===== src/rtl/user_pkg.sv =====
// rtl/user_pkg.sv - shared scaler defaults, CLOG2 helper and scheduler state encodings
//
// Purpose: constants shared by the coefficient scheduler, the coefficient ROM
// and the filter datapath, so that all three agree on ROM depth and step format.
// Ports: none (package).

`ifndef USER_PKG_CLOG2
`define USER_PKG_CLOG2
`define CLOG2(x) $clog2(x)
`endif

package user_pkg;

  localparam int COE_DEPTH_DEF  = 32;
  localparam int STEP_WIDTH_DEF = 16;
  localparam int FRAC_WIDTH_DEF = 12;
  localparam int LEN_WIDTH_DEF  = 12;

  typedef enum logic [1:0] {
    SCHED_IDLE  = 2'd0,
    SCHED_RUN   = 2'd1,
    SCHED_FLUSH = 2'd2
  } sched_state_e;

endpackage


===== src/rtl/scaler_coe_sched_if.sv =====
// rtl/scaler_coe_sched_if.sv - coefficient beat stream between scheduler and filter datapath
//
// Purpose: groups the ROM address and its sideband beat (valid/ready/adv/last).
// Ports (signals):
//   coe_addr    ROM address of the beat
//   coe_vld     beat valid, aligned with ROM data
//   coe_ready   datapath accepts the beat
//   coe_src_adv source pixels to advance after this beat
//   coe_last    final beat of the line

interface scaler_coe_sched_if
  import user_pkg::*;
#(
  parameter int AW    = $clog2(COE_DEPTH_DEF),
  parameter int ADV_W = STEP_WIDTH_DEF - FRAC_WIDTH_DEF + 1
);
  logic [AW-1:0]    coe_addr;
  logic             coe_vld;
  logic             coe_ready;
  logic [ADV_W-1:0] coe_src_adv;
  logic             coe_last;

  modport master (
    output coe_addr, coe_vld, coe_src_adv, coe_last,
    input  coe_ready
  );

  modport slave (
    input  coe_addr, coe_vld, coe_src_adv, coe_last,
    output coe_ready
  );
endinterface


===== src/rtl/scaler_phase_acc.sv =====
// rtl/scaler_phase_acc.sv - fractional phase accumulator, carry-to-advance and issue counter
//
// Purpose: holds the latched line config, the fractional phase and the pixel
// counter; presents the ROM address, source advance and last flag for the
// pixel that would issue this cycle.
// Ports:
//   clk, rst_n  clock, asynchronous active-low reset
//   load_i      latch step/len, clear phase and counter
//   step_i      scale step to latch
//   len_i       destination pixel count to latch
//   issue_i     current pixel issues this cycle
//   addr_o      ROM address of the current pixel
//   adv_o       integer carry out of phase + step
//   last_o      current pixel is the last of the line

module scaler_phase_acc
  import user_pkg::*;
#(
  parameter int STEP_WIDTH = STEP_WIDTH_DEF,
  parameter int FRAC_WIDTH = FRAC_WIDTH_DEF,
  parameter int LEN_WIDTH  = LEN_WIDTH_DEF,
  parameter int AW         = $clog2(COE_DEPTH_DEF),
  parameter int ADV_W      = STEP_WIDTH - FRAC_WIDTH + 1
) (
  input  logic                  clk,
  input  logic                  rst_n,
  input  logic                  load_i,
  input  logic [STEP_WIDTH-1:0] step_i,
  input  logic [LEN_WIDTH-1:0]  len_i,
  input  logic                  issue_i,
  output logic [AW-1:0]         addr_o,
  output logic [ADV_W-1:0]      adv_o,
  output logic                  last_o
);

  // One bit wider than the step so the integer carry is never lost.
  localparam int SUM_W = STEP_WIDTH + 1;
  localparam logic [LEN_WIDTH-1:0] LEN_ONE = LEN_WIDTH'(1);

  logic [STEP_WIDTH-1:0] step_q, step_d;
  logic [LEN_WIDTH-1:0]  len_q, len_d;
  logic [LEN_WIDTH-1:0]  cnt_q, cnt_d;
  logic [FRAC_WIDTH-1:0] acc_q, acc_d;
  logic [SUM_W-1:0]      sum;

  assign sum    = SUM_W'(acc_q) + SUM_W'(step_q);
  assign addr_o = acc_q[FRAC_WIDTH-1 -: AW];
  assign adv_o  = sum[SUM_W-1:FRAC_WIDTH];
  // len_q=0 never reaches RUN, so the wrapped len_q-1 is never consulted.
  assign last_o = (cnt_q == (len_q - LEN_ONE));

  always_comb begin
    step_d = step_q;
    len_d  = len_q;
    cnt_d  = cnt_q;
    acc_d  = acc_q;
    if (load_i) begin
      step_d = step_i;
      len_d  = len_i;
      cnt_d  = '0;
      acc_d  = '0;
    end else if (issue_i) begin
      cnt_d = cnt_q + LEN_ONE;
      acc_d = sum[FRAC_WIDTH-1:0];
    end
  end

  always_ff @(posedge clk or negedge rst_n) begin
    if (!rst_n) begin
      step_q <= '0;
      len_q  <= '0;
      cnt_q  <= '0;
      acc_q  <= '0;
    end else begin
      step_q <= step_d;
      len_q  <= len_d;
      cnt_q  <= cnt_d;
      acc_q  <= acc_d;
    end
  end

endmodule


===== src/rtl/scaler_coe_sched.sv =====
// rtl/scaler_coe_sched.sv - per-line cubic coefficient ROM scheduler
//
// Purpose: walks the phase accumulator across one destination line, one ROM
// entry per output pixel, and emits a beat stream aligned one cycle after issue.
// Ports:
//   clk, rst_n   clock, asynchronous active-low reset
//   start        one-cycle pulse, latches config and begins a line (ignored when busy)
//   cfg_step     source/destination ratio, unsigned fixed point
//   cfg_dst_len  output pixels this line
//   busy         line in progress
//   done         one-cycle pulse after the last beat is accepted
//   coe          beat stream (master side)

module scaler_coe_sched
  import user_pkg::*;
#(
  parameter int COE_DEPTH  = COE_DEPTH_DEF,
  parameter int STEP_WIDTH = STEP_WIDTH_DEF,
  parameter int FRAC_WIDTH = FRAC_WIDTH_DEF,
  parameter int LEN_WIDTH  = LEN_WIDTH_DEF
) (
  input  logic                  clk,
  input  logic                  rst_n,
  input  logic                  start,
  input  logic [STEP_WIDTH-1:0] cfg_step,
  input  logic [LEN_WIDTH-1:0]  cfg_dst_len,
  output logic                  busy,
  output logic                  done,
  scaler_coe_sched_if.master    coe
);

  localparam int AW    = $clog2(COE_DEPTH);
  localparam int ADV_W = STEP_WIDTH - FRAC_WIDTH + 1;

  sched_state_e state_q, state_d;
  logic busy_q, busy_d;
  logic done_q, done_d;
  logic load, issue, accept;

  logic             vld_q, last_q;
  logic [AW-1:0]    addr_q;
  logic [ADV_W-1:0] adv_q;

  logic [AW-1:0]    pa_addr;
  logic [ADV_W-1:0] pa_adv;
  logic             pa_last;

  scaler_phase_acc #(
    .STEP_WIDTH (STEP_WIDTH),
    .FRAC_WIDTH (FRAC_WIDTH),
    .LEN_WIDTH  (LEN_WIDTH),
    .AW         (AW),
    .ADV_W      (ADV_W)
  ) u_phase_acc (
    .clk     (clk),
    .rst_n   (rst_n),
    .load_i  (load),
    .step_i  (cfg_step),
    .len_i   (cfg_dst_len),
    .issue_i (issue),
    .addr_o  (pa_addr),
    .adv_o   (pa_adv),
    .last_o  (pa_last)
  );

  assign accept = vld_q & coe.coe_ready;

  always_comb begin
    state_d = state_q;
    busy_d  = busy_q;
    done_d  = 1'b0;
    load    = 1'b0;
    issue   = 1'b0;
    case (state_q)
      SCHED_IDLE: begin
        if (start) begin
          load    = 1'b1;
          busy_d  = 1'b1;
          state_d = (cfg_dst_len == '0) ? SCHED_FLUSH : SCHED_RUN;
        end
      end
      SCHED_RUN: begin
        // Issue whenever the output stage is empty or draining this cycle.
        issue = ~vld_q | coe.coe_ready;
        if (issue && pa_last) begin
          state_d = SCHED_FLUSH;
        end
      end
      SCHED_FLUSH: begin
        // An empty output stage here only happens for a zero-length line.
        if (!vld_q || (accept && last_q)) begin
          done_d  = 1'b1;
          busy_d  = 1'b0;
          state_d = SCHED_IDLE;
        end
      end
      default: state_d = SCHED_IDLE;
    endcase
  end

  always_ff @(posedge clk or negedge rst_n) begin
    if (!rst_n) begin
      state_q <= SCHED_IDLE;
      busy_q  <= 1'b0;
      done_q  <= 1'b0;
    end else begin
      state_q <= state_d;
      busy_q  <= busy_d;
      done_q  <= done_d;
    end
  end

  // Output stage: one cycle behind issue, matching the ROM read latency.
  // Holding the whole beat under backpressure keeps the ROM on the same entry.
  always_ff @(posedge clk or negedge rst_n) begin
    if (!rst_n) begin
      vld_q  <= 1'b0;
      addr_q <= '0;
      adv_q  <= '0;
      last_q <= 1'b0;
    end else if (issue) begin
      vld_q  <= 1'b1;
      addr_q <= pa_addr;
      adv_q  <= pa_adv;
      last_q <= pa_last;
    end else if (accept) begin
      vld_q  <= 1'b0;
      last_q <= 1'b0;
    end
  end

  assign busy            = busy_q;
  assign done            = done_q;
  assign coe.coe_vld     = vld_q;
  assign coe.coe_addr    = addr_q;
  assign coe.coe_src_adv = adv_q;
  assign coe.coe_last    = last_q;

endmodule


===== src/flat_wrapper.sv =====
// flat-port wrapper written by rule: the top's interface ports become plain ports
module scaler_coe_sched_flat import user_pkg::*;
#(
  parameter int COE_DEPTH  = COE_DEPTH_DEF,
  parameter int STEP_WIDTH = STEP_WIDTH_DEF,
  parameter int FRAC_WIDTH = FRAC_WIDTH_DEF,
  parameter int LEN_WIDTH  = LEN_WIDTH_DEF
)
  (clk, rst_n, start, cfg_step, cfg_dst_len, busy, done, coe_coe_addr, coe_coe_vld, coe_coe_src_adv, coe_coe_last, coe_coe_ready);
  scaler_coe_sched_if #(.AW(5), .ADV_W(5)) coe_i ();
  input  logic clk;
  input  logic rst_n;
  input  logic start;
  input  logic [STEP_WIDTH-1:0] cfg_step;
  input  logic [LEN_WIDTH-1:0] cfg_dst_len;
  output logic busy;
  output logic done;
  output wire logic [$bits(coe_i.coe_addr)-1:0] coe_coe_addr;
  output wire logic [$bits(coe_i.coe_vld)-1:0] coe_coe_vld;
  output wire logic [$bits(coe_i.coe_src_adv)-1:0] coe_coe_src_adv;
  output wire logic [$bits(coe_i.coe_last)-1:0] coe_coe_last;
  input wire logic [$bits(coe_i.coe_ready)-1:0] coe_coe_ready;
  assign coe_coe_addr = coe_i.coe_addr;
  assign coe_coe_vld = coe_i.coe_vld;
  assign coe_coe_src_adv = coe_i.coe_src_adv;
  assign coe_coe_last = coe_i.coe_last;
  assign coe_i.coe_ready = coe_coe_ready;
  scaler_coe_sched #(.COE_DEPTH(COE_DEPTH), .STEP_WIDTH(STEP_WIDTH), .FRAC_WIDTH(FRAC_WIDTH), .LEN_WIDTH(LEN_WIDTH)) u_core (.clk(clk), .rst_n(rst_n), .start(start), .cfg_step(cfg_step), .cfg_dst_len(cfg_dst_len), .busy(busy), .done(done), .coe(coe_i));
endmodule

===== config.mk =====
export PLATFORM = ihp-sg13g2
export DESIGN_NAME = scaler_coe_sched_flat
export DESIGN_NICKNAME = d
export VERILOG_FILES = /design/src/rtl/user_pkg.sv /design/src/rtl/scaler_coe_sched_if.sv /design/src/rtl/scaler_phase_acc.sv /design/src/rtl/scaler_coe_sched.sv /design/src/flat_wrapper.sv
export SDC_FILE = /design/constraint.sdc
export NUM_CORES = 1
export LEC_CHECK = 0
export ABC_AREA = 1
export ABC_CLOCK_PERIOD_IN_PS = 1680
export BUFFER_PORTS_ARGS = -buffer_cell sg13g2_buf_2
export CAP_MARGIN = 10
export CORE_AREA = 20 20 142 206
export DETAILED_ROUTE_END_ITERATION = 7
export DIE_AREA = 0 0 162 226
export PLACE_DENSITY_LB_ADDON = 0.05
export SLEW_MARGIN = 10
export SYNTH_ARGS = -nofsm -noshare
export SYNTH_HDL_FRONTEND = slang
export SYNTH_HIERARCHICAL = 1
export SYNTH_SLANG_ARGS = --single-unit

===== constraint.sdc =====
create_clock -name clk -period 1.68 [get_ports clk]
set_input_delay 0.168 -clock clk [delete_from_list [all_inputs] [get_ports clk]]
set_output_delay 0.168 -clock clk [all_outputs]
set_load 0.1 [all_outputs]

### Yosys cells after proc, flatten, opt, wreduce, memory -nomap -nowiden

Index checks and enable logic that the tools add are counted.

| word-level totals | value |
|---|---|
| output and inout bits | 14 |
| register bits after elaboration | 68 |
| logic and storage cells | 54 |

| cells by class | value |
|---|---|
| multiplexer cells | 20 |
| add/sub/neg operators | 3 |
| reductions and logical operators | 11 |
| eq/ne operators | 6 |
| bitwise logic cells | 3 |

Operator list:

| operator | count |
|---|---|
| two-way mux 12 bit | 4 |
| adder 12 x 16 -> 17 bit | 1 |
| adder 12 x 1 -> 12 bit, second input constant | 1 |
| == test 12 bit | 1 |
| zero test 12 bit | 1 |
| subtractor 12 x 1 -> 12 bit, second input constant | 1 |
| two-way mux 1 bit | 10 |
| two-way mux 2 bit | 4 |
| case mux 2 bit (3 select lines) | 1 |
| AND reduction 3 bit | 2 |
| nonzero test 2 bit | 3 |
| != test 2 x 1 -> 1 bit, second input constant | 2 |
| == test 2 x 1 -> 1 bit, second input constant | 1 |
| == test 2 bit, second input constant | 1 |
| logical AND 1 bit | 2 |
| zero test 2 bit | 1 |
| != test 2 bit, second input constant | 1 |
| case mux 1 bit (2 select lines) | 1 |
| AND 1 bit | 1 |
| zero test 1 bit | 1 |
| logical OR 1 bit | 1 |
| NOT 1 bit | 1 |
| OR 1 bit | 1 |

### Depth between registers and ports, before layout

Gate-level depths: netlist (run 1).

| depth | value |
|---|---|
| word-level depth | 5 |
| depth in mapped cells | 20 |
| gate-level depth less buffers | 20 |

### By module

The synthesis (run 1) kept the hierarchy.

Modules (own cells, without submodules):

| module | area an instance (µm²) | seq. area each (µm²) | times used | cells each |
|---|---|---|---|---|
| scaler_phase_acc | 5274.4 | 2547.4 | 1 | 354 |
| scaler_coe_sched | 1299.1 | 783.8 | 1 | 66 |

### Least setup slack after synthesis (run 1)

OpenSTA, ideal clock, no wires.

| path | value |
|---|---|
| kind | reg2reg |
| start point | register u_core.u_phase_acc.len_q[1] |
| end point | register u_core.state_q[0] |
| arrival | 1.626 ns |
| slack | -0.063 ns |
| library setup time | 0.117 ns |
| cell stages (with the launch flop) | 21 |
| cells stage by stage | dfrbpq_1 nor2_1 nand2_2 nor2_2 inv_1 nor2_2 inv_1 nor2_2 inv_1 nor2_2 inv_2 nor3_2 nand2_1 nor2_1 xnor2_1 nand3_1 nor4_2 nand2_1 a21oi_1 nand3_1 nand2_1 |

| on the way | value |
|---|---|
| longest elaborated chain between the ends | 5 |

Ends and longest elaborated chain:

| item | RTL line | RTL |
|---|---|---|
| start: declaration | scaler_phase_acc.sv:41 | `logic [LEN_WIDTH-1:0] len_q, len_d;` |
| start signal: assignment | scaler_phase_acc.sv:76 | `len_q <= len_d;` |
| subtractor 12 x 1 -> 12 bit | scaler_phase_acc.sv:50 | `assign last_o = (cnt_q == (len_q - LEN_ONE));` |
| == test 12 bit | scaler_phase_acc.sv:50 |  |
| via u_core.pa_last | scaler_coe_sched.sv:46 | `logic pa_last;` |
| logical AND 1 bit | scaler_coe_sched.sv:85 | `if (issue && pa_last) begin` |
| != test 2 x 1 -> 1 bit (no source line) | -- |  |
| AND reduction 3 bit (no source line) | -- |  |
| end signal: assignment | scaler_coe_sched.sv:107 | `state_q <= state_d;` |
| end: declaration | scaler_coe_sched.sv:35 | `sched_state_e state_q, state_d;` |

The timed path passes the listed nets, and every way through them passes these cells.
A chain may end at the register's enable or synchronous reset.

### Worst setup path in the final report (run 1)

Same ends and word-level chain as after synthesis.

==> results of run 1 <==
==> through the flow <==
step	total power (uW)	area [sq um]	utilization [%]
4_1_cts	8160	8190	37.2
3_3_place_gp	6010	7310	33.2
6_report	8210	8340	37.9
3_5_place_dp	6020	7310	33.2
2_1_floorplan	5340	6580	-
5_1_grt	8720	8340	37.9
==> final timing paths <==
| check | startpoint | end | slack, ps |
|---|---|---|---|
| max in group asynchronous | rst_n | u_core/u_phase_acc/step_q[13] | 1070 |
| hold reg to reg | u_core/busy | u_core/busy | 300 |
| setup reg to reg | u_core/u_phase_acc/len_q[1] | u_core/state_q[0] | -40 |
| min in group asynchronous | rst_n | u_core/done | 110 |
| hold / removal | cfg_step[5] | u_core/u_phase_acc/step_q[5] | 30 |
| setup / recovery | u_core/u_phase_acc/len_q[1] | u_core/state_q[0] | -40 |
==> critical path: cells and delay by family (launching register included) <==
kind	cells	cell delay [ps]
AOI/OAI and AO/OA	1	90
xor gates and xnor gates	2	180
buffers and inverters	4	170
DFF	1	180
and+or+nand+nor	12	980
==> flip-flops by register name, summed over array words and instances (netlist names) <==
register,cells
u_core/coe.coe_src_adv,5
u_core/u_phase_acc/acc_q,12
u_core/u_phase_acc/len_q,12
u_core/u_phase_acc/step_q,16
u_core/done,1
u_core/u_phase_acc/cnt_q,12
u_core/state_q,2
u_core/busy,1
u_core/coe.coe_vld,1
u_core/coe.coe_addr,5
u_core/coe.coe_last,1
==> power by group <==
group / total [uW] / internal, uW / switching [uW]
registers: 3370 / 3100 / 268
clock network: 2040 / 1440 / 598
logic: 2800 / 1150 / 1650
==> cells in the final DEF (no fill, tap or decap) <==
cell type and n:
sg13g2_inv_2 6, sg13g2_inv_8 1, sg13g2_a21oi_1 7, sg13g2_nor2b_1 7, sg13g2_nand2b_2 2, sg13g2_nor2_1 38
sg13g2_mux2_1 17, sg13g2_buf_1 61, sg13g2_dfrbpq_1 63, sg13g2_nor3_2 2, sg13g2_buf_8 2, sg13g2_nor4_2 2
sg13g2_buf_16 16, sg13g2_nand2_1 59, sg13g2_nand2_2 22, sg13g2_nor3_1 13, sg13g2_mux2_2 5, sg13g2_xor2_1 7
sg13g2_a22oi_1 1, sg13g2_nand3_1 16, sg13g2_nand4_1 2, sg13g2_dfrbpq_2 5, sg13g2_nor2_2 10, sg13g2_nand2b_1 1
sg13g2_inv_4 1, sg13g2_inv_1 63, sg13g2_a21o_1 2, sg13g2_nand3b_1 1, sg13g2_and2_1 4, sg13g2_a21oi_2 5
sg13g2_buf_2 54, sg13g2_o21ai_1 37, sg13g2_and2_2 1, sg13g2_buf_4 1, sg13g2_xnor2_1 19
==> kinds of logic after synthesis <==
logic type                after synthesis
DFF                                    68
AOI/OAI and AO/OA                      52
muxes                                  22
xor gates and xnor gates               26
and+or+nand+nor                       180
buffers and inverters                  72
==> layout make-up <==
class	instances	area, sq um	share of cell area [%]
multi-input combinational	280	2870	34.4
timing repair buffer	117	971	11.6
inverter	59	350	4.20
clock buffer	17	749	8.98
sequential	68	3340	40.0
clock inverter	12	65.3	0.783
==> repair_timing <==
| item | in CTS | in global routing |
|---|---|---|
| setup endpoints to repair | 3 | 10 |
| setup buffers | 6 | 11 |
| gates resized for setup | 6 | 21 |
| cloned | 0 | 0 |
| pin swaps | 1 | 8 |
==> layer usage <==
| metal | up-vias | GRT usage [%] | share of wire [%] |
|---|---|---|---|
| Metal1 | 1652 | - | - |
| Metal5 | - | 0 | 0 |
| Metal3 | 12 | 6.95 | 39 |
| Metal2 | 1179 | 13.0 | 61 |
| Metal4 | 0 | 0 | 0.43 |
==> impl_metrics.py, run 1 <==
metrics = {
    "drt": {
        "remaining_drc_errors": 0,
        "route.final.wire_length_um": 12200,
        "metal4_wirelength_um": 52,
        "route.detailed.vias_per_inst": 5.14,
        "detail_route.first_pass.iterations": 4,
        "wirelength_metal2_um": 7420,
        "route.vias.total": 2843,
        "wl_per_cell_um": 22.0,
        "initialDrtViolationCount": 74,
        "route.antenna.remaining_nets": 0,
        "metal3_wirelength_um": 4710,
    },
    "synth": {
        "yosys.area_share.xor_xnor_pct": 5.74,
        "synth_cells": 420,
        "synth-seq-cells": 68,
        "synth_top_cell_area_share_pct": 50.7,
        "synthMostInstantiatedCell": "sg13g2_dfrbpq_1",
        "post_synth_and_or_nand_nor_area_fraction_pct": 23.1,
        "ys_seq_area_share_pct": 50.7,
        "synth_comb_area_leader": "simple AND/OR/NAND/NOR gates",
        "yosys.area.top_type": "sg13g2_dfrbpq_1",
        "synth.net_count": 452,
        "ys_dominant_reg_cell": "sg13g2_dfrbpq_1",
        "synth_area_sq_um": 6570,
        "post_synth_mux_area_share_pct": 6.21,
        "netlist-cell-type-count": 31,
        "synth_compound_gate_area_share_pct": 7.31,
        "yosysWarningCount": 5,
        "top_post_synthesis_cells_by_area": "sg13g2_dfrbpq_1, sg13g2_nand2_1, sg13g2_o21ai_1, sg13g2_mux2_1, sg13g2_nor2_1",
        "post_synth.cell_area_avg_sq_um": 15.7,
        "synth_top_cells_by_count": "sg13g2_dfrbpq_1, sg13g2_nand2_1, sg13g2_inv_1",
    },
    "global_route": {
        "grt_pass1_vias": 2994,
        "antenna_found_initial": 0,
        "grtUsageTotal_pct": 4.82,
        "grt_first_pass_wirelength_um": 19300,
        "grt_max_degree": 17,
        "grt.overflow.total": 0,
    },
    "cts": {
        "tritoncts": "done",
        "h_tree_lvl_count": 4,
        "cts.sink_count": 68,
        "holdBufCountCts": 0,
        "path_clk_slew_ps": 30,
        "worstSkewPairLatency_ps": 300,
        "cts_root_buffer": "sg13g2_buf_8",
        "cts_made_buffers": 17,
        "max-clock-path-buffers": 2,
    },
    "setup_path": {
        "slowest_delay_ps": 180,
        "crit_top_cell": "sg13g2_nor2_2",
        "timing.critical_path.slowest_stage_cell": "sg13g2_dfrbpq_2",
        "critical_path_cell_sequence": "nor2_2, nand2_2, nor2_2, inv_2, nor2_2, inv_2, nor2_2, inv_2, nor2_2, buf_1, xnor2_1, xnor2_1, nor4_2, nand3_1, nor4_2, nand2_2, a21oi_2, nand3_1, nand2_1",
        "worst_path_max_fanout": 2,
        "r2r_cells": 19,
        "timing.critical_path.from_type": "flip-flop",
        "setup.worst_path.end_class": "flip-flop",
        "timing.critical_path.arrival_ps": 1900,
        "worstPathRequired_ps": 1860,
        "worst-setup-path-type": "flip-flop to flip-flop",
    },
    "die": {
        "total_number_of_placement_rows": 48,
        "die-width_um": 162,
        "design.core.area_sq_um": 22000,
        "initial_utilization_pct": 29.8,
        "floorplan.die.height_um": 226,
        "tapcell.inserted": 0,
        "die_area_sq_um": 36600,
        "io-pin-count": 46,
    },
    "placement": {
        "gp_congestion": 0.480,
        "dp_worst_setup_slack_ps": -136,
        "io_buffer_count": 45,
        "detailedPlacementHpwl_um": 9500,
        "dpl.cell_count": 508,
    },
    "timing": {
        "tightest_slew_ps": 239,
        "setup_violations": 1,
        "setup_repair_after_global_routing_missed_its_margin": "yes",
        "worst_hold_slack_ps": 34.6,
        "slew-limit-headroom_pct": 90.5,
        "layout_min_cycle_time_ps": 1720,
        "drv_fanout": 1,
        "setup_clock_skew_after_layout_ps": 4.48,
        "finalMaxSlewViolations": 0,
        "hold_fails_final_rpt": 0,
        "max_freq_ghz": 0.580,
        "finalCritPeriodShare_pct": 103,
        "final_critical_path_setup_slack_ps": -44.5,
        "timing.setup.tns_ps": -44.5,
    },
    "flow_run": {
        "maximum_capacitance_violations": 0,
    },
    "outcome": {
        "result_of_the_run": "complete, but fails checks",
        "violations_in_the_final_reports": "fanout limit, setup timing",
    },
    "cells_and_area": {
        "fillers": 1434,
        "design.final.nets": 575,
        "num_antenna_cells": 0,
        "final_cells": 553,
        "post_route_cells_drive_above_1_share_pct": 24.4,
        "syn2layout_area_growth_pct": 26.9,
    },
    "power_and_ir_drop": {
        "peak_supply_drop_uv": 17700,
        "p_leak_uw": 0.900,
        "power.density_cell_area_nw_per_um2": 984,
    },
    "min_path": {
        "hold_depth": 3,
        "worst_hold_path_type": "input pin to flip-flop",
    },
}
(Power assumes the default switching activity.)
==> inputs of run 2 (changes only) <==
==> constraint.sdc (replaced) <==
create_clock -name clk -period 1.68 [get_ports clk]
set_input_delay 0.336 -clock clk [delete_from_list [all_inputs] [get_ports clk]]
set_output_delay 0.336 -clock clk [all_outputs]
set_load 0.1 [all_outputs]
==> impl_metrics.py, run 2 (synthesis results as in run 1) <==
metrics = {
    "global_route": {
        "grt.overflow.total": 0,
        "grt_pass1_vias": 2992,
        "grt_first_pass_wirelength_um": 19100,
        "grt_max_degree": 17,
        "antenna_found_initial": 0,
        "grtUsageTotal_pct": 4.72,
    },
    "cts": {
        "cts_root_buffer": "sg13g2_buf_8",
        "cts.sink_count": 68,
        "h_tree_lvl_count": 4,
        "path_clk_slew_ps": 30,
        "worstSkewPairLatency_ps": 290,
        "max-clock-path-buffers": 2,
        "tritoncts": "done",
        "cts_made_buffers": 17,
    },
    "setup_path": {
        "critical_path.top_delay_family": "simple AND/OR/NAND/NOR gates",
        "critical_path_buf_inv_count": 6,
        "slowest_delay_ps": 180,
        "timing.critical_path.from_type": "flip-flop",
        "setup.worst_path.end_class": "flip-flop",
        "crit_top_cell": "sg13g2_nor2_2",
        "timing.critical_path.arrival_ps": 1870,
        "worstPathRequired_ps": 1860,
        "critical_path_cell_sequence": "nor2_2, nand2_2, nor2_2, inv_2, nor2_2, inv_2, nor2_2, inv_2, nor2_2, inv_2, nor3_2, nand2_2, nor2_2, xnor2_1, nand3_1, nor4_2, nand2_2, buf_1, buf_1, nand2_1, nand2_1",
        "timing.critical_path.slowest_stage_cell": "sg13g2_dfrbpq_1",
        "worst_path_max_fanout": 3,
        "worst-setup-path-type": "flip-flop to flip-flop",
    },
    "timing": {
        "slew-limit-headroom_pct": 89.6,
        "tightest_slew_ps": 260,
        "worst_hold_slack_ps": 207,
        "setup_clock_skew_after_layout_ps": 4.54,
        "setup_violations": 2,
        "max_freq_ghz": 0.591,
        "drv_fanout": 1,
        "finalCritPeriodShare_pct": 101,
        "finalMaxSlewViolations": 0,
        "layout_min_cycle_time_ps": 1690,
        "hold_fails_final_rpt": 0,
        "final_critical_path_setup_slack_ps": -12.2,
        "setup_repair_after_global_routing_missed_its_margin": "yes",
    },
    "power_and_ir_drop": {
        "peak_supply_drop_uv": 23700,
        "comb_power_share_pct": 33.6,
        "p_seq_share_pct": 41.4,
        "swShare_pct": 30.6,
        "p_leak_uw": 0.897,
        "power.density_cell_area_nw_per_um2": 983,
        "power.switching_uw": 2490,
        "power_frac_clock_pct": 25.0,
        "power.internal_uw": 5650,
    },
    "die": {
        "io-pin-count": 46,
        "initial_utilization_pct": 29.8,
        "floorplan.die.height_um": 226,
        "design.core.area_sq_um": 22000,
        "tapcell.inserted": 0,
        "die_area_sq_um": 36600,
        "total_number_of_placement_rows": 48,
        "die-width_um": 162,
    },
    "cells_and_area": {
        "number_of_flip_flops_under_the_largest_register_name": 16,
        "design.final.nets": 570,
        "num_antenna_cells": 0,
        "ff_latch_area_sq_um": 3340,
        "total_area_of_multi_input_combinational_cells_sq_um": 2850,
        "final_common_cell": "sg13g2_dfrbpq_1",
        "max_flop_register": "u_core/u_phase_acc/step_q",
        "final_cells": 548,
        "fillers": 1453,
        "syn2layout_area_growth_pct": 25.9,
        "top_library_cells_by_usage_in_the_layout_fill_and_taps_aside": "sg13g2_dfrbpq_1, sg13g2_inv_1, sg13g2_nand2_1, sg13g2_buf_1, sg13g2_buf_2",
        "postLayoutCoreUtil_pct": 37.6,
        "post_route_cells_drive_above_1_share_pct": 23.2,
    },
    "drt": {
        "route.final.wire_length_um": 12000,
        "initialDrtViolationCount": 76,
        "detail_route.first_pass.iterations": 4,
        "route.detailed.vias_per_inst": 5.15,
        "route.vias.total": 2822,
        "wl_per_cell_um": 21.8,
        "remaining_drc_errors": 0,
        "route.antenna.remaining_nets": 0,
    },
    "outcome": {
        "result_of_the_run": "complete, but fails checks",
        "violations_in_the_final_reports": "fanout limit, setup timing",
    },
    "placement": {
        "detailedPlacementHpwl_um": 9510,
        "gp_congestion": 0.479,
        "io_buffer_count": 45,
        "dpl.cell_count": 508,
    },
    "min_path": {
        "worst_hold_path_type": "input pin to flip-flop",
    },
    "flow_run": {
        "maximum_capacitance_violations": 0,
    },
}
## run 2: power groups by stage
stage                     registers [uW]  logic (uW)  clock network, uW
after floorplan                     3780        1560                  0
after global placement              3380        2620                  0
after detailed placement            3390        2640                  0
after CTS                           3380        2680               2090
after global routing                3430        3050               2160
final                               3370        2740               2030
## run 2: final timing paths
check / startpoint / end / slack [ps] / depth (start not counted)
hold / removal: cfg_step[13] / u_core/u_phase_acc/step_q[13] / 210 / 3
hold reg to reg: u_core/u_phase_acc/acc_q[0] / u_core/u_phase_acc/acc_q[0] / 300 / 2
setup reg to reg: u_core/u_phase_acc/len_q[1] / u_core/state_q[0] / -10 / 21
max in group asynchronous: rst_n / u_core/u_phase_acc/step_q[8] / 920 / 3
min in group asynchronous: rst_n / u_core/busy / 220 / 1
setup / recovery: u_core/u_phase_acc/len_q[1] / u_core/state_q[0] / -10 / 21
## run 2: through the flow
step,TNS [ps],instance area (sq um),setup WS [ps],power (uW)
floorplan,-14.2,6580,-14.2,5340
global placement,-72.8,7300,-46.8,6000
detailed placement,-174,7300,-97.0,6030
CTS,-87.9,8200,-43.2,8140
global route,-812,8280,-166,8630
finish,-19.3,8280,-12.2,8140
## run 2: final cells by class
cell class	instances	share of cell area [%]
multi-input combinational	280	34.5
clock buffer	17	9.05
sequential	68	40.3
inverter	59	4.23
clock inverter	12	0.789
timing repair buffer	112	11.2
## run 2: worst min-delay path, stage by stage
cell and delay, ps:
sg13g2_buf_2 60, sg13g2_nand2_1 40, sg13g2_o21ai_1 40
## run 2: timing repair
item / in CTS / in global routing
setup endpoints to repair: 4 / 9
pin swaps: 6 / 6
hold buffers: 0 / 0
resized for setup: 9 / 11
setup buffers: 7 / 7
## run 2: per-layer routing
metal	GRT usage, %	up-vias	wire length (um)
Metal5	0	-	0
Metal4	0	0	109
Metal1	-	1635	-
Metal3	6.89	20	4670
Metal2	12.6	1167	7180
==> inputs of run 3 (changes only) <==
--- a/config.mk
+++ b/config.mk
@@ -7,11 +7,11 @@
 export LEC_CHECK = 0
 export ABC_AREA = 1
 export ABC_CLOCK_PERIOD_IN_PS = 1680
-export BUFFER_PORTS_ARGS = -buffer_cell sg13g2_buf_2
 export CAP_MARGIN = 10
 export CORE_AREA = 20 20 142 206
 export DETAILED_ROUTE_END_ITERATION = 7
 export DIE_AREA = 0 0 162 226
+export DONT_BUFFER_PORTS = 1
 export PLACE_DENSITY_LB_ADDON = 0.05
 export SLEW_MARGIN = 10
 export SYNTH_ARGS = -nofsm -noshare
==> impl_metrics.py, run 3 (synthesis results as in run 1) <==
metrics = {
    "outcome": {
        "result_of_the_run": "complete, but fails checks",
        "violations_in_the_final_reports": "fanout limit, setup timing",
    },
    "cells_and_area": {
        "post_route_cells_drive_above_1_share_pct": 16.3,
        "max_flop_register": "u_core/u_phase_acc/step_q",
        "number_of_flip_flops_under_the_largest_register_name": 16,
        "top_library_cells_by_usage_in_the_layout_fill_and_taps_aside": "sg13g2_inv_1, sg13g2_dfrbpq_1, sg13g2_nand2_1, sg13g2_buf_1, sg13g2_nor2_1",
        "syn2layout_area_growth_pct": 19.1,
        "postLayoutCoreUtil_pct": 35.5,
        "design.final.nets": 520,
        "layout.cell_area.non_filler_sq_um": 7830,
        "num_antenna_cells": 0,
    },
    "drt": {
        "wl_per_cell_um": 23.9,
        "route.final.wire_length_um": 11900,
        "metal3_wirelength_um": 4730,
        "remaining_drc_errors": 0,
        "route.detailed.vias_per_inst": 5.45,
        "route.antenna.remaining_nets": 0,
        "initialDrtViolationCount": 93,
        "wirelength_metal2_um": 7030,
        "metal4_wirelength_um": 114,
        "detail_route.first_pass.iterations": 4,
        "route.vias.total": 2715,
    },
    "cts": {
        "cts.sink_count": 68,
        "holdBufCountCts": 0,
        "worstSkewPairLatency_ps": 290,
        "h_tree_lvl_count": 4,
        "tritoncts": "done",
        "path_clk_slew_ps": 30,
        "cts_made_buffers": 17,
        "max-clock-path-buffers": 2,
        "cts_root_buffer": "sg13g2_buf_8",
    },
    "timing": {
        "drv_fanout": 1,
        "finalMaxSlewViolations": 0,
        "finalCritPeriodShare_pct": 104,
        "hold_fails_final_rpt": 0,
        "tightest_slew_ps": 469,
        "max_freq_ghz": 0.571,
        "timing.setup.tns_ps": -113,
        "slew-limit-headroom_pct": 81.3,
        "final_critical_path_setup_slack_ps": -71.7,
        "layout_min_cycle_time_ps": 1750,
        "setup_violations": 2,
        "setup_clock_skew_after_layout_ps": 4.63,
        "setup_repair_after_global_routing_missed_its_margin": "yes",
    },
    "setup_path": {
        "worst-setup-path-type": "flip-flop to flip-flop",
        "timing.critical_path.from_type": "flip-flop",
        "setup.worst_path.end_class": "flip-flop",
        "timing.rr.start": "u_core/u_phase_acc/len_q[1]",
        "worstPathRequired_ps": 1850,
        "rrSetupSlack_ps": -70,
        "critPathLaunch": "u_core/u_phase_acc/len_q[1]",
        "timing.critical_path.arrival_ps": 1930,
        "worst_path_max_fanout": 3,
    },
    "global_route": {
        "grt_pass1_vias": 2869,
        "grt_max_degree": 69,
        "antenna_found_initial": 0,
        "grtUsageTotal_pct": 4.77,
        "grt_first_pass_wirelength_um": 19200,
        "grt.overflow.total": 0,
    },
    "die": {
        "design.core.area_sq_um": 22000,
        "tapcell.inserted": 0,
        "initial_utilization_pct": 29.8,
        "die_area_sq_um": 36600,
        "floorplan.die.height_um": 226,
        "die-width_um": 162,
        "io-pin-count": 46,
        "total_number_of_placement_rows": 48,
    },
    "power_and_ir_drop": {
        "p_leak_uw": 0.923,
        "power.density_cell_area_nw_per_um2": 1030,
        "peak_supply_drop_uv": 13400,
        "total_power_uw": 8050,
    },
    "placement": {
        "detailedPlacementHpwl_um": 8680,
        "gp_congestion": 0.483,
        "detailed_place.area_sq_um": 6760,
        "io_buffer_count": 0,
    },
    "flow_run": {
        "maximum_capacitance_violations": 0,
    },
    "min_path": {
        "worst_hold_path_type": "input pin to flip-flop",
        "hp-start": "cfg_step[12]",
    },
}
## run 3: where the power goes
| part | internal, uW | switching, uW | total (uW) |
|---|---|---|---|
| logic | 1040 | 1180 | 2210 |
| clock network | 1440 | 601 | 2050 |
| registers | 3110 | 683 | 3790 |
| total | 5590 | 2460 | 8050 |
## run 3: stage by stage
stage	setup slack, ps	std cells	hold WS, ps
3_3_place_gp	-66.1	446	285
4_1_cts	-76.3	491	115
2_1_floorplan	-14.2	420	274
5_1_grt	-283	498	113
6_report	-71.7	498	141
3_5_place_dp	-121	446	295
## run 3: worst paths after layout
| kind | end | cells past startpoint |
|---|---|---|
| max | u_core/state_q[1] | 21 |
| min | u_core/u_phase_acc/step_q[12] | 2 |
| max reg2reg | u_core/state_q[1] | 21 |
| min reg2reg | u_core/u_phase_acc/acc_q[0] | 2 |
| max in group asynchronous | u_core/u_phase_acc/step_q[5] | 0 |
| min in group asynchronous | u_core/u_phase_acc/step_q[12] | 0 |
## run 3: final cells by class
cell class	instances	area, sq um
Fill cell	1463	14200
Sequential cell	68	3340
Multi-Input combinational cell	280	2850
Clock buffer	17	749
Timing Repair Buffer	62	472
Inverter	59	350
Clock inverter	12	65.3
## run 3: layer usage
| metal | vias up | part of all wire [%] | track usage [%] |
|---|---|---|---|
| Metal5 | - | 0 | 0 |
| Metal4 | 0 | 0.96 | 0 |
| Metal3 | 12 | 40 | 6.90 |
| Metal2 | 1167 | 59 | 12.9 |
| Metal1 | 1536 | - | - |
## run 3: critical path, cell delays in order (launching register included)
cell and delay (ps):
sg13g2_dfrbpq_2 180, sg13g2_nor2_2 70, sg13g2_nand2_2 60, sg13g2_nor2_2 70, sg13g2_inv_2 30, sg13g2_nor2_2 60
sg13g2_inv_2 30, sg13g2_nor2_2 60, sg13g2_inv_2 30, sg13g2_nor2_2 70, sg13g2_inv_2 40, sg13g2_nor3_2 110
sg13g2_nand2_2 80, sg13g2_nor2_2 60, sg13g2_xnor2_1 90, sg13g2_nand3_1 100, sg13g2_nor4_2 170, sg13g2_nand2_2 90
sg13g2_a21oi_2 80, sg13g2_buf_2 90, sg13g2_nand2_2 40, sg13g2_nand2_2 30
## run 3: repair_timing
item	in CTS	in global routing
gates resized for setup	8	17
setup buffers	16	12
pin swaps	4	7
endpoints found under the setup margin	4	11
